`src/rtl/instruction_fetch_unit_if.sv`:
```
// Fetch-unit bus bundle: the byte-wide instruction memory port and the
// instruction hand-off to the datapath.
interface instruction_fetch_unit_if;
  // Memory:   MemReq/MemAddr are held stable until the one-cycle MemAck that
  //           completes the read. MemAck may arrive in the same cycle as MemReq.
  //           MemAck is ignored while MemReq=0.
  // Datapath: Instruction is held stable while InstrValid=1. A cycle with
  //           InstrValid=1 and InstrTaken=1 is the single transfer. BranchTaken
  //           and BranchTarget are sampled only in that cycle.
  logic        MemReq;
  logic [23:0] MemAddr;
  logic [7:0]  MemRdData;
  logic        MemAck;
  logic [23:0] Instruction;
  logic        InstrValid;
  logic        InstrTaken;
  logic        BranchTaken;
  logic [23:0] BranchTarget;

  modport master (
    output MemReq, MemAddr, Instruction, InstrValid,
    input  MemRdData, MemAck, InstrTaken, BranchTaken, BranchTarget
  );

  modport slave (
    input  MemReq, MemAddr, Instruction, InstrValid,
    output MemRdData, MemAck, InstrTaken, BranchTaken, BranchTarget
  );
endinterface

```
`src/rtl/instruction_fetch_unit.sv`:
```
// Front end of the 24-bit CPU: owns the PC and assembles each instruction
// from three big-endian byte reads, then hands it to the datapath.
module instruction_fetch_unit #(
  parameter logic [23:0] RESET_VECTOR = 24'h000000,
  parameter logic [3:0]  HALT_OPCODE  = 4'hF,
  parameter bit          HALT_ENABLE  = 1'b1
) (
  input  logic                           Clock,
  input  logic                           Reset,
  instruction_fetch_unit_if.master       bus,
  output logic [23:0]                    PC,
  output logic                           Halted,
  output logic [15:0]                    RetireCount,
  output logic [2:0]                     DebugState
);

  typedef enum logic [2:0] {
    FETCH0 = 3'd0,
    FETCH1 = 3'd1,
    FETCH2 = 3'd2,
    VALID  = 3'd3,
    HALTED = 3'd4
  } state_e;

  state_e      state_q, state_d;
  logic [23:0] pc_q, pc_d;
  logic [23:0] instr_q, instr_d;
  logic [15:0] retire_q, retire_d;

  logic        mem_req;
  logic [23:0] mem_addr;
  logic        instr_valid;
  logic        halted;
  logic        is_halt;

  assign is_halt = HALT_ENABLE && (instr_q[23:20] == HALT_OPCODE);

  always_ff @(posedge Clock) begin
    if (Reset) begin
      state_q  <= FETCH0;
      pc_q     <= RESET_VECTOR;
      instr_q  <= 24'h000000;
      retire_q <= 16'h0000;
    end else begin
      state_q  <= state_d;
      pc_q     <= pc_d;
      instr_q  <= instr_d;
      retire_q <= retire_d;
    end
  end

  always_comb begin
    state_d     = state_q;
    pc_d        = pc_q;
    instr_d     = instr_q;
    retire_d    = retire_q;
    mem_req     = 1'b0;
    mem_addr    = pc_q;
    instr_valid = 1'b0;
    halted      = 1'b0;

    unique case (state_q)
      FETCH0: begin
        mem_req  = 1'b1;
        mem_addr = pc_q;
        if (bus.MemAck) begin
          instr_d[23:16] = bus.MemRdData;
          state_d        = FETCH1;
        end
      end
      FETCH1: begin
        mem_req  = 1'b1;
        mem_addr = pc_q + 24'd1;
        if (bus.MemAck) begin
          instr_d[15:8] = bus.MemRdData;
          state_d       = FETCH2;
        end
      end
      FETCH2: begin
        mem_req  = 1'b1;
        mem_addr = pc_q + 24'd2;
        if (bus.MemAck) begin
          instr_d[7:0] = bus.MemRdData;
          state_d      = VALID;
        end
      end
      VALID: begin
        instr_valid = 1'b1;
        if (bus.InstrTaken) begin
          retire_d = retire_q + 16'd1;
          // A halt keeps PC on the halt instruction so software can see where it stopped.
          if (is_halt) begin
            state_d = HALTED;
          end else begin
            pc_d    = bus.BranchTaken ? bus.BranchTarget : (pc_q + 24'd3);
            state_d = FETCH0;
          end
        end
      end
      HALTED: begin
        halted = 1'b1;
      end
      default: begin
        state_d = FETCH0;
      end
    endcase
  end

  // The request is masked during reset so an abandoned fetch never leaks onto the bus.
  assign bus.MemReq      = mem_req & ~Reset;
  assign bus.MemAddr     = mem_addr;
  assign bus.Instruction = instr_q;
  assign bus.InstrValid  = instr_valid;
  assign PC              = pc_q;
  assign Halted          = halted;
  assign RetireCount     = retire_q;
  assign DebugState      = state_q;

endmodule

```
`src/flat_wrapper.sv`:
```
// flat-port wrapper written by rule: the top's interface ports become plain ports
module instruction_fetch_unit_flat 
#(
  parameter logic [23:0] RESET_VECTOR = 24'h000000,
  parameter logic [3:0]  HALT_OPCODE  = 4'hF,
  parameter bit          HALT_ENABLE  = 1'b1
)
  (Clock, Reset, PC, Halted, RetireCount, DebugState, bus_MemReq, bus_MemAddr, bus_Instruction, bus_InstrValid, bus_MemRdData, bus_MemAck, bus_InstrTaken, bus_BranchTaken, bus_BranchTarget);
  instruction_fetch_unit_if bus_i ();
  input  logic Clock;
  input  logic Reset;
  output logic [23:0] PC;
  output logic Halted;
  output logic [15:0] RetireCount;
  output logic [2:0] DebugState;
  output wire logic [$bits(bus_i.MemReq)-1:0] bus_MemReq;
  output wire logic [$bits(bus_i.MemAddr)-1:0] bus_MemAddr;
  output wire logic [$bits(bus_i.Instruction)-1:0] bus_Instruction;
  output wire logic [$bits(bus_i.InstrValid)-1:0] bus_InstrValid;
  input wire logic [$bits(bus_i.MemRdData)-1:0] bus_MemRdData;
  input wire logic [$bits(bus_i.MemAck)-1:0] bus_MemAck;
  input wire logic [$bits(bus_i.InstrTaken)-1:0] bus_InstrTaken;
  input wire logic [$bits(bus_i.BranchTaken)-1:0] bus_BranchTaken;
  input wire logic [$bits(bus_i.BranchTarget)-1:0] bus_BranchTarget;
  assign bus_MemReq = bus_i.MemReq;
  assign bus_MemAddr = bus_i.MemAddr;
  assign bus_Instruction = bus_i.Instruction;
  assign bus_InstrValid = bus_i.InstrValid;
  assign bus_i.MemRdData = bus_MemRdData;
  assign bus_i.MemAck = bus_MemAck;
  assign bus_i.InstrTaken = bus_InstrTaken;
  assign bus_i.BranchTaken = bus_BranchTaken;
  assign bus_i.BranchTarget = bus_BranchTarget;
  instruction_fetch_unit #(.RESET_VECTOR(RESET_VECTOR), .HALT_OPCODE(HALT_OPCODE), .HALT_ENABLE(HALT_ENABLE)) u_core (.Clock(Clock), .Reset(Reset), .bus(bus_i), .PC(PC), .Halted(Halted), .RetireCount(RetireCount), .DebugState(DebugState));
endmodule
```
`config.mk`:
```
export PLATFORM = ihp-sg13g2
export DESIGN_NAME = instruction_fetch_unit_flat
export DESIGN_NICKNAME = d
export VERILOG_FILES = /design/src/rtl/instruction_fetch_unit_if.sv /design/src/rtl/instruction_fetch_unit.sv /design/src/flat_wrapper.sv
export SDC_FILE = /design/constraint.sdc
export NUM_CORES = 1
export LEC_CHECK = 0
export BUFFER_PORTS_ARGS = -buffer_cell sg13g2_buf_2
export CAP_MARGIN = 0
export CORE_ASPECT_RATIO = 1.4
export CORE_UTILIZATION = 40
export DETAILED_ROUTE_END_ITERATION = 16
export PLACE_DENSITY = 0.66
export SLEW_MARGIN = 20
export SYNTH_ARGS = -nofsm -noshare
export SYNTH_HDL_FRONTEND = slang
export SYNTH_SLANG_ARGS = --single-unit
```
`constraint.sdc`:
```
create_clock -name Clock -period 1.3 [get_ports Clock]
set_input_delay 0.065 -clock Clock [delete_from_list [all_inputs] [get_ports Clock]]
set_output_delay 0.065 -clock Clock [all_outputs]
set_load 0.02 [all_outputs]
```
==> flow_summary.yaml, run 1 <==
critical_path:
  path_buf_inv: 3
  crit_cells: 8
  worstPathMaxFanout: 4
  cp_top_family: "simple AND/OR/NAND/NOR gates"
  cp.required_ps: 1240
  critical_path.cell_chain: "nand4_1, buf_2, or2_2, nor4_2, buf_2, nand2b_1, xnor2_1, buf_2"
  worstSetupStartpoint: "u_core.PC[12]"
  timing_worst_setup_path_type: "flop to output pin"
  cpPeakStageDelay_ps: 190
  r2r-start: "u_core.PC[7]"
  cp-start-kind: "flop"
  crit_path_end_kind: "output pin"
  arrival_ps: 1470
  worstRegToRegCells: 9
  crit_top_cell: "buf_2"
  slowest_stage: "dfrbpq_1"
cts:
  numCtsBuffers: 17
  clock_path_buffers: 2
  path_clk_slew_ps: 30
  htreeDepth: 4
  root_buffer: "buf_8"
  cts_tree: "built"
  insertion_delay_ps: 290
  clkSinkCount: 67
grt:
  grt_usage: 0.0900
  grt_pass1_vias: 4576
  grt_antenna_before_repair: 0
  grt_pass1_wl_mm: 30.9
  globalRouteOverflowTotal: 0
  grt_max_degree: 17
worst_hold_path:
  min_path_type: "input port to flop"
  min_from: "bus_MemAck"
  whs_path_depth: 3
placed_design:
  pre_cts_slack_ps: -33.2
  place_congestion: 0.537
  io_buffer_count: 130
  post-dp-hpwl_mm: 16.0
pwr:
  power_leakage_nw: 553
  ir_drop_uv: 21300
  power.density_nw_per_um2: 518
timing:
  drv_fanout: 1
  rsz0062_at_grt: "true"
  period_minus_slack_ps: 1540
  fin_skew_ps: 3.32
  setup_ws_ps: -240
  maxSlewViolCount: 0
  finalSetupViolations: 27
  clock.fmax_mhz: 649
  relSlewSlack: 0.910
  worst_pin_slew_ps: 226
  hold_slack_ps: 13.3
  period_share: 1.18
  hold_viol: 0
yosys:
  synth_top_area_frac: 0.426
  syn_area_per_cell_um2: 14.9
  ys_seq_area_frac: 0.426
  ys_ff_latch: 67
  yosysWarnings: 1
  synth_largest_area_cell: "dfrbpq_1"
  ys_types: 35
  synthTopCellsByArea: "dfrbpq_1, nand2_1, a21oi_1"
  synthFlopType: "dfrbpq_1"
  netlist_instances: 516
  synthesis.area_um2: 7700
run_status:
  status: "finished, violations left"
  violations: "fanout limit, setup timing"
route:
  dr.pass1.iters: 4
  drtAntennaViolNets: 0
  vias: 4705
  metal2Wirelength_mm: 11.4
  wl_per_cell_um: 24.5
  dr_wl_metal4_mm: 1.13
  drcViolationCount: 0
  wirelength_mm: 20.6
  viasPerCell: 5.60
  first_iter_violations: 231
  metal3_length_mm: 8.02
floorplanning:
  initial_core_util: 0.406
  rows: 43
  ios: 131
  die_h_um: 199
  tapCellCount: 0
  core_um2: 19000
  die-area_um2: 30300
  die_w_um: 152
layout:
  syn_to_final_growth_pct: 46.8
  drive_gt1_frac: 0.300
  fin_nets: 866
  diodes: 0
  fillers: 1029
flow_run:
  drv_cap: 0
==> synth_stat cells, types with 3 or more instances <==
library cell  number
nand2_1           70
dfrbpq_1          67
a21oi_1           54
nor2_1            39
nand3_1           27
buf_1             26
o21ai_1           25
xnor2_1           23
inv_1             19
nand4_1           18
nand2b_1          17
nor3_1            15
buf_2             12
a221oi_1          11
a22oi_1           11
xor2_1            11
a21o_1             9
and2_1             9
nor4_1             8
buf_4              7
buf_8              6
nor4_2             6
and3_1             4
nor2b_1            4
nor3_2             3
or3_1              3
==> stage by stage <==
stage,util,total power [mW],setup TNS [ps],cells,area (um^2)
after global routing,0.596,6.02,-5840,840,11300
final,0.596,5.86,-3270,840,11300
after global placement,0.501,3.17,-66.1,752,9500
after floorplan,-,3.06,-9.50,582,8190
after CTS,0.574,5.88,-3100,819,10900
after detailed placement,0.501,3.18,-110,752,9500
==> area by class of cell <==
type | instances | area, um^2 | share of cell area
Timing Repair Buffer | 280 | 2690 | 0.238
Sequential cell | 67 | 3310 | 0.293
Inverter | 20 | 111 | 0.00979
Multi-Input combinational cell | 376 | 3890 | 0.344
Tie cell | 67 | 486 | 0.0430
Clock buffer | 17 | 749 | 0.0663
Clock inverter | 13 | 70.8 | 0.00626
==> sequential cells by signal, summed over array words and instances, names as in the netlist <==
register and count:
u_core.PC 24, u_core.bus.Instruction 24, u_core.RetireCount 16, u_core.DebugState 3
==> worst paths after layout <==
path	slack, ps	to
worst min-delay path	10	u_core.DebugState[1]
worst max-delay path	-240	bus_MemAddr[18]
worst max register to register	-70	u_core.PC[14]
worst min register to register	300	u_core.bus.Instruction[1]
==> tightest hold or removal path, delay by kind of cell <==
kind,cells,cell delay (ps)
simple gates,1,40
compound gates,1,90
buf+inv,1,80
==> routing by layer <==
layer   vias to the layer above  share of wire  global-route usage
Metal1                     2403              -                   -
Metal2                     2119           0.55               0.250
Metal3                      178           0.39               0.123
Metal4                        5          0.055             0.00443
Metal5                        -        0.00068                   0
==> cells in the final DEF (no fill, tap or decap), types with 9 or more instances in the layout <==
master,synthesis,final
a21o_1,9,9
a21oi_1,54,50
a221oi_1,11,11
a22oi_1,11,11
and2_1,9,9
buf_1,26,88
buf_16,1,16
buf_2,12,160
buf_8,6,13
dfrbpq_1,67,53
dfrbpq_2,0,14
dlygate4sd3_1,0,14
inv_1,19,32
nand2_1,70,58
nand2_2,1,13
nand2b_1,17,15
nand3_1,27,27
nand4_1,18,18
nor2_1,39,37
nor3_1,15,10
nor4_2,6,11
o21ai_1,25,25
tiehi,1,67
xnor2_1,23,23
xor2_1,11,11
==> cells by family (layout without fill, tap and decap cells) <==
kind of cell | Yosys count | in the layout | synth area share
compound gates | 110 | 110 | 0.144
xor+xnor | 34 | 34 | 0.0641
buf+inv | 72 | 330 | 0.0905
flops | 67 | 67 | 0.426
other cells | 1 | 67 | 0.000943
simple gates | 232 | 232 | 0.274
==> power by group <==
group	switching, mW	internal (mW)
combinational	0.205	0.154
sequential	0.0150	2.84
clock	0.775	1.87
==> timing repair <==
item,CTS,global route
setup endpoints to repair,30,67
hold endpoints to repair,30,0
setup buffers,25,23
resized for setup,41,49
pin swaps,14,30
hold buffers,14,0
Note: power is estimated with default switching activity, not from simulation.
==> inputs of run 2 (changes only) <==
--- a/config.mk
+++ b/config.mk
@@ -5,12 +5,13 @@
 export SDC_FILE = /design/constraint.sdc
 export NUM_CORES = 1
 export LEC_CHECK = 0
+export ABC_AREA = 1
 export BUFFER_PORTS_ARGS = -buffer_cell sg13g2_buf_2
 export CAP_MARGIN = 0
 export CORE_ASPECT_RATIO = 1.4
 export CORE_UTILIZATION = 40
 export DETAILED_ROUTE_END_ITERATION = 16
-export PLACE_DENSITY = 0.66
+export PLACE_DENSITY = 0.67
 export SLEW_MARGIN = 20
 export SYNTH_ARGS = -nofsm -noshare
 export SYNTH_HDL_FRONTEND = slang
==> run 2 against run 1 <==
Net effect: the flow still finishes with violations (fanout limit, setup timing); sequential share of layout area fell by 0.98 points; first-iteration DRC count rose by 26%; final cell count increased by 9.5%; worst hold slack got worse by 2.3 ps; total power is 4.1% higher; clock power is essentially flat; flip-flop and latch count unchanged; die area is 4.1% lower; area after synthesis down 5.2%; synthesized cell count up 3.3%; critical endpoint is now bus_MemAddr[22]; largest cell class unchanged; highest routed layer is now Metal4.
==> flow_summary.yaml, run 2 <==
route:
  dr.max_layer_used: "Metal4"
  metal3_length_mm: 8.33
  wl_per_cell_um: 22.9
  vias: 4832
  metal2Wirelength_mm: 11.7
  drcViolationCount: 0
  viasPerCell: 5.25
  first_iter_violations: 290
  dr_wl_metal4_mm: 1.10
  dr.pass1.iters: 4
  drtAntennaViolNets: 0
  wirelength_mm: 21.1
critical_path:
  path_buf_inv: 5
  timing_worst_setup_path_type: "flop to output pin"
  worstPathMaxFanout: 3
  cp.required_ps: 1240
  arrival_ps: 1660
  rrSetupSlack_ps: -120
  cpPeakStageDelay_ps: 190
  r2r-start: "u_core.DebugState[1]"
  r2r-end: "u_core.RetireCount[14]"
  slowest_stage: "dfrbpq_2"
  worstRegToRegCells: 12
  crit_path_end_kind: "output pin"
  cp-start-kind: "flop"
  cp_top_family: "simple AND/OR/NAND/NOR gates"
  critical_path.cell_chain: "buf_8, nor3_2, inv_1, o21ai_1, nand2b_1, nor2_2, inv_2, nor3_2, buf_1, nand2_2, xnor2_1, buf_2"
  crit_top_cell: "nor3_2"
layout:
  layout_commonest_cell: "buf_2"
  layoutNonFillerInstCount: 920
  syn_to_final_growth_pct: 60.1
  most-common-layout-cells: "buf_2, buf_1, inv_1, tiehi, o21ai_1"
  fin_nets: 944
  diodes: 0
  finalInstanceArea_um2: 11700
  drive_gt1_frac: 0.315
  fillers: 908
yosys:
  synth.most_common_cell: "inv_1"
  synth_common_cells: "inv_1, dfrbpq_1, nand2_1"
  syn_area_per_cell_um2: 13.7
  ys_types: 31
  synth_largest_area_cell: "dfrbpq_1"
  synthTopCellsByArea: "dfrbpq_1, o21ai_1, inv_1"
  synthFlopType: "dfrbpq_1"
  ys_seq_area_frac: 0.449
  yosysWarnings: 1
  ys_ff_latch: 67
  synth_top_area_frac: 0.449
  netlist_instances: 533
  synthesis.area_um2: 7300
cts:
  clock_path_buffers: 2
  cts_tree: "built"
  root_buffer: "buf_8"
  path_clk_slew_ps: 30
  insertion_delay_ps: 300
  numCtsBuffers: 17
  clkSinkCount: 67
  htreeDepth: 4
worst_hold_path:
  worstHoldEndpoint: "u_core.bus.Instruction[20]"
  whs_path_depth: 3
  min_path_type: "input port to flop"
  min_from: "bus_MemRdData[4]"
flow_run:
  drv_cap: 0
floorplanning:
  die_h_um: 195
  ios: 131
  initial_core_util: 0.414
  die-area_um2: 29100
  rows: 41
  die_w_um: 149
  tapCellCount: 0
  core_um2: 17600
timing:
  finalSetupViolations: 32
  rsz0062_at_grt: "true"
  period_share: 1.33
  maxSlewViolCount: 0
  hold_viol: 0
  period_minus_slack_ps: 1730
  drv_fanout: 1
  fin_skew_ps: 6.70
  hold_slack_ps: 11.0
  clock.fmax_mhz: 579
  worst_pin_slew_ps: 262
  setup_ws_ps: -428
  relSlewSlack: 0.895
pwr:
  clkPwrFrac: 0.437
  power.density_nw_per_um2: 522
  ir_drop_uv: 13900
  power.switching_mw: 1.11
  seqPwrFrac: 0.479
  sw_frac_of_total: 0.182
  p_int_mw: 4.99
  comb_power_share: 0.084
  power_leakage_nw: 450
grt:
  grt_usage: 0.0961
  grt_max_degree: 17
  globalRouteOverflowTotal: 0
  grt_pass1_wl_mm: 31.6
  grt_pass1_vias: 4777
  grt_antenna_before_repair: 0
placed_design:
  io_buffer_count: 130
  post-place-cells: 840
  place_area_um2: 9890
  place_congestion: 0.555
  post-dp-hpwl_mm: 16.3
run_status:
  violations: "fanout limit, setup timing"
  status: "finished, violations left"
run 2: final cells by class:
| class | count | area [um^2] | area share |
|---|---|---|---|
| multi-input cells | 352 | 3670 | 0.314 |
| flip-flops and latches | 67 | 3310 | 0.283 |
| repair buffers | 312 | 2860 | 0.245 |
| clock buffers | 19 | 764 | 0.0653 |
| inverters | 90 | 526 | 0.0450 |
| tie cells | 67 | 486 | 0.0416 |
| clock inverters | 13 | 70.8 | 0.00605 |
run 2: per-layer routing:
layer   GRT usage  vias to the layer above
Metal2      0.256                     2158
Metal5          0                        -
Metal4    0.00197                        0
Metal1          -                     2499
Metal3      0.137                      175
run 2: power groups by stage:
| stage | combinational [mW] | clock [mW] | sequential [mW] |
|---|---|---|---|
| global route | 0.562 | 2.81 | 2.93 |
| floorplan | 0.194 | 0 | 2.99 |
| finish | 0.514 | 2.66 | 2.92 |
| detailed placement | 0.445 | 0 | 2.95 |
| global placement | 0.437 | 0 | 2.94 |
| CTS | 0.494 | 2.71 | 2.92 |
run 2: cells by family after synthesis:
logic type / share of synthesized area
other cells: 0.000994
simple gates: 0.225
xor+xnor: 0.0517
buf+inv: 0.0932
flops: 0.449
compound gates: 0.180
run 2: worst max path at each step:
stage	endpoint	cells after the start	slack, ps	start
CTS	bus_MemAddr[20]	12	-350	u_core.DebugState[1]
floorplan	u_core.RetireCount[15]	10	-210	u_core.DebugState[1]
finish	bus_MemAddr[22]	12	-430	u_core.DebugState[1]
detailed placement	u_core.PC[21]	12	-150	u_core.PC[7]
global route	bus_MemAddr[20]	12	-530	u_core.DebugState[1]
global placement	u_core.PC[21]	12	-110	u_core.PC[7]
run 2: timing repair:
| action | in CTS | in global routing |
|---|---|---|
| pin swaps | 24 | 26 |
| hold endpoints to repair | 16 | 1 |
| resized for setup | 48 | 70 |
| setup buffers | 63 | 28 |
| endpoints found under the setup margin | 44 | 65 |
| hold buffers | 11 | 1 |
run 2: per-stage QoR:
step / total power, mW / setup slack (ps) / utilization / setup TNS, ps
final: 6.10 / -428 / 0.663 / -6900
after global placement: 3.38 / -109 / 0.561 / -511
after global routing: 6.30 / -526 / 0.663 / -11080
after floorplan: 3.18 / -212 / - / -995
after CTS: 6.13 / -349 / 0.642 / -6130
after detailed placement: 3.39 / -149 / 0.561 / -1470
run 2: tightest hold or removal path, cell delays in order:
cell,delay (ps)
buf_2,80
o21ai_1,90
a21oi_1,30
==> inputs of run 3 (changes only) <==
--- a/config.mk
+++ b/config.mk
@@ -5,13 +5,12 @@
 export SDC_FILE = /design/constraint.sdc
 export NUM_CORES = 1
 export LEC_CHECK = 0
-export ABC_AREA = 1
 export BUFFER_PORTS_ARGS = -buffer_cell sg13g2_buf_2
 export CAP_MARGIN = 0
 export CORE_ASPECT_RATIO = 1.4
-export CORE_UTILIZATION = 40
+export CORE_UTILIZATION = 49
 export DETAILED_ROUTE_END_ITERATION = 16
-export PLACE_DENSITY = 0.67
+export PLACE_DENSITY = 0.79
 export SLEW_MARGIN = 20
 export SYNTH_ARGS = -nofsm -noshare
 export SYNTH_HDL_FRONTEND = slang
==> run 3 against run 2 <==
Net effect: the flow still finishes with violations (fanout limit, setup timing); non-clock buffer count shrank 48; via count shrank 3.1%; flip-flop and latch count is the same; highest routed layer is now Metal5; sequential share of layout area grew 1.7 points; count of clock-buffer cells in the layout shrank 2.
==> flow_summary.yaml, run 3 (synthesis results as in run 1) <==
run_status:
  status: "finished, violations left"
  violations: "fanout limit, setup timing"
grt:
  grt_max_degree: 17
  grt_pass1_vias: 4585
  globalRouteOverflowTotal: 0
  grt_usage: 0.108
  grt_pass1_wl_mm: 31.4
  grt_antenna_before_repair: 0
placed_design:
  io_buffer_count: 130
  post-dp-hpwl_mm: 15.7
  pre_cts_slack_ps: -25.2
  place_congestion: 0.542
timing:
  finalSetupViolations: 25
  clock.fmax_mhz: 663
  hold_viol: 0
  rsz0062_at_grt: "true"
  period_minus_slack_ps: 1510
  maxSlewViolCount: 0
  drv_fanout: 1
  worst_pin_slew_ps: 243
  period_share: 1.16
  fin_skew_ps: 9.72
  relSlewSlack: 0.903
  setup_ws_ps: -208
  hold_slack_ps: 13.4
layout:
  fin_nets: 850
  fillers: 748
  most-common-layout-cells: "buf_2, buf_1, tiehi, nand2_1, dfrbpq_1"
  diodes: 0
  drive_gt1_frac: 0.278
  syn_to_final_growth_pct: 43.0
  fin_util: 0.726
  layout_commonest_cell: "buf_2"
pwr:
  power.density_nw_per_um2: 531
  ir_drop_uv: 6510
  p_total_mw: 5.85
  power_leakage_nw: 328
route:
  wl_per_cell_um: 24.5
  first_iter_violations: 406
  drtAntennaViolNets: 0
  vias: 4681
  dr.pass1.iters: 5
  drcViolationCount: 0
  wirelength_mm: 20.2
  viasPerCell: 5.68
floorplanning:
  initial_core_util: 0.508
  die_w_um: 141
  die-area_um2: 25800
  tapCellCount: 0
  die_h_um: 183
  core_um2: 15200
  ios: 131
  rows: 38
critical_path:
  arrival_ps: 1440
  crit_path_end_kind: "output pin"
  cp-start-kind: "flop"
  timing_worst_setup_path_type: "flop to output pin"
  cp.required_ps: 1240
  worstPathMaxFanout: 7
cts:
  insertion_delay_ps: 300
  clock_path_buffers: 2
  numCtsBuffers: 17
  cts_tree: "built"
  htreeDepth: 4
  root_buffer: "buf_8"
  clkSinkCount: 67
  path_clk_slew_ps: 30
worst_hold_path:
  min_path_type: "input port to flop"
flow_run:
  drv_cap: 0
## run 3: final cells by class
type	instances	area (um^2)	share of cell area
Clock buffer	17	749	0.0681
Inverter	20	111	0.0101
Timing Repair Buffer	264	2490	0.226
Clock inverter	13	70.8	0.00643
Sequential cell	67	3310	0.300
Tie cell	67	486	0.0442
Multi-Input combinational cell	376	3800	0.345
## run 3: through the flow
step | setup TNS (ps) | area [um^2] | cells
2_1_floorplan | -9.50 | 8190 | 582
3_3_place_gp | 0 | 9570 | 753
3_5_place_dp | -69.2 | 9570 | 753
4_1_cts | -3240 | 10900 | 819
5_1_grt | -5830 | 11000 | 824
6_report | -3190 | 11000 | 824
## run 3: timing repair
action                                  in CTS  in global routing
setup buffers                               22                  9
pin swaps                                   12                 17
hold buffers                                14                  0
gates resized for setup                     24                 25
endpoints found under the hold margin       30                  0
endpoints found under the setup margin      25                 79
cloned                                       0                  0
## run 3: power breakdown
part,total (mW),switching (mW),internal [mW]
combinational,0.346,0.202,0.144
sequential,2.86,0.0154,2.84
clock,2.65,0.779,1.87
## run 3: worst paths after layout
| path | startpoint | endpoint | slack [ps] | cells after the start |
|---|---|---|---|---|
| max | u_core.DebugState[1] | bus_MemAddr[17] | -210 | 8 |
| min | bus_BranchTarget[11] | u_core.PC[11] | 10 | 3 |
| max reg2reg | u_core.PC[7] | u_core.PC[14] | -50 | 9 |
| min reg2reg | u_core.bus.Instruction[0] | u_core.bus.Instruction[0] | 300 | 2 |
## run 3: critical path, stage by stage, from the launching register on
cell and delay (ps):
dfrbpq_2 190, nand3b_1 110, a21o_2 180, buf_8 90, nor4_2 110, buf_2 140, nand3_1 100, xnor2_1 120
buf_2 110
## run 3: layer usage
| metal | share of wire | GRT usage | vias to the layer above | routed length, um |
|---|---|---|---|---|
| Metal5 | 0.00015 | 0 | - | 3 |
| Metal4 | 0.066 | 0.00372 | 4 | 1330 |
| Metal3 | 0.37 | 0.139 | 206 | 7540 |
| Metal2 | 0.56 | 0.308 | 2097 | 11300 |
| Metal1 | - | - | 2374 | - |
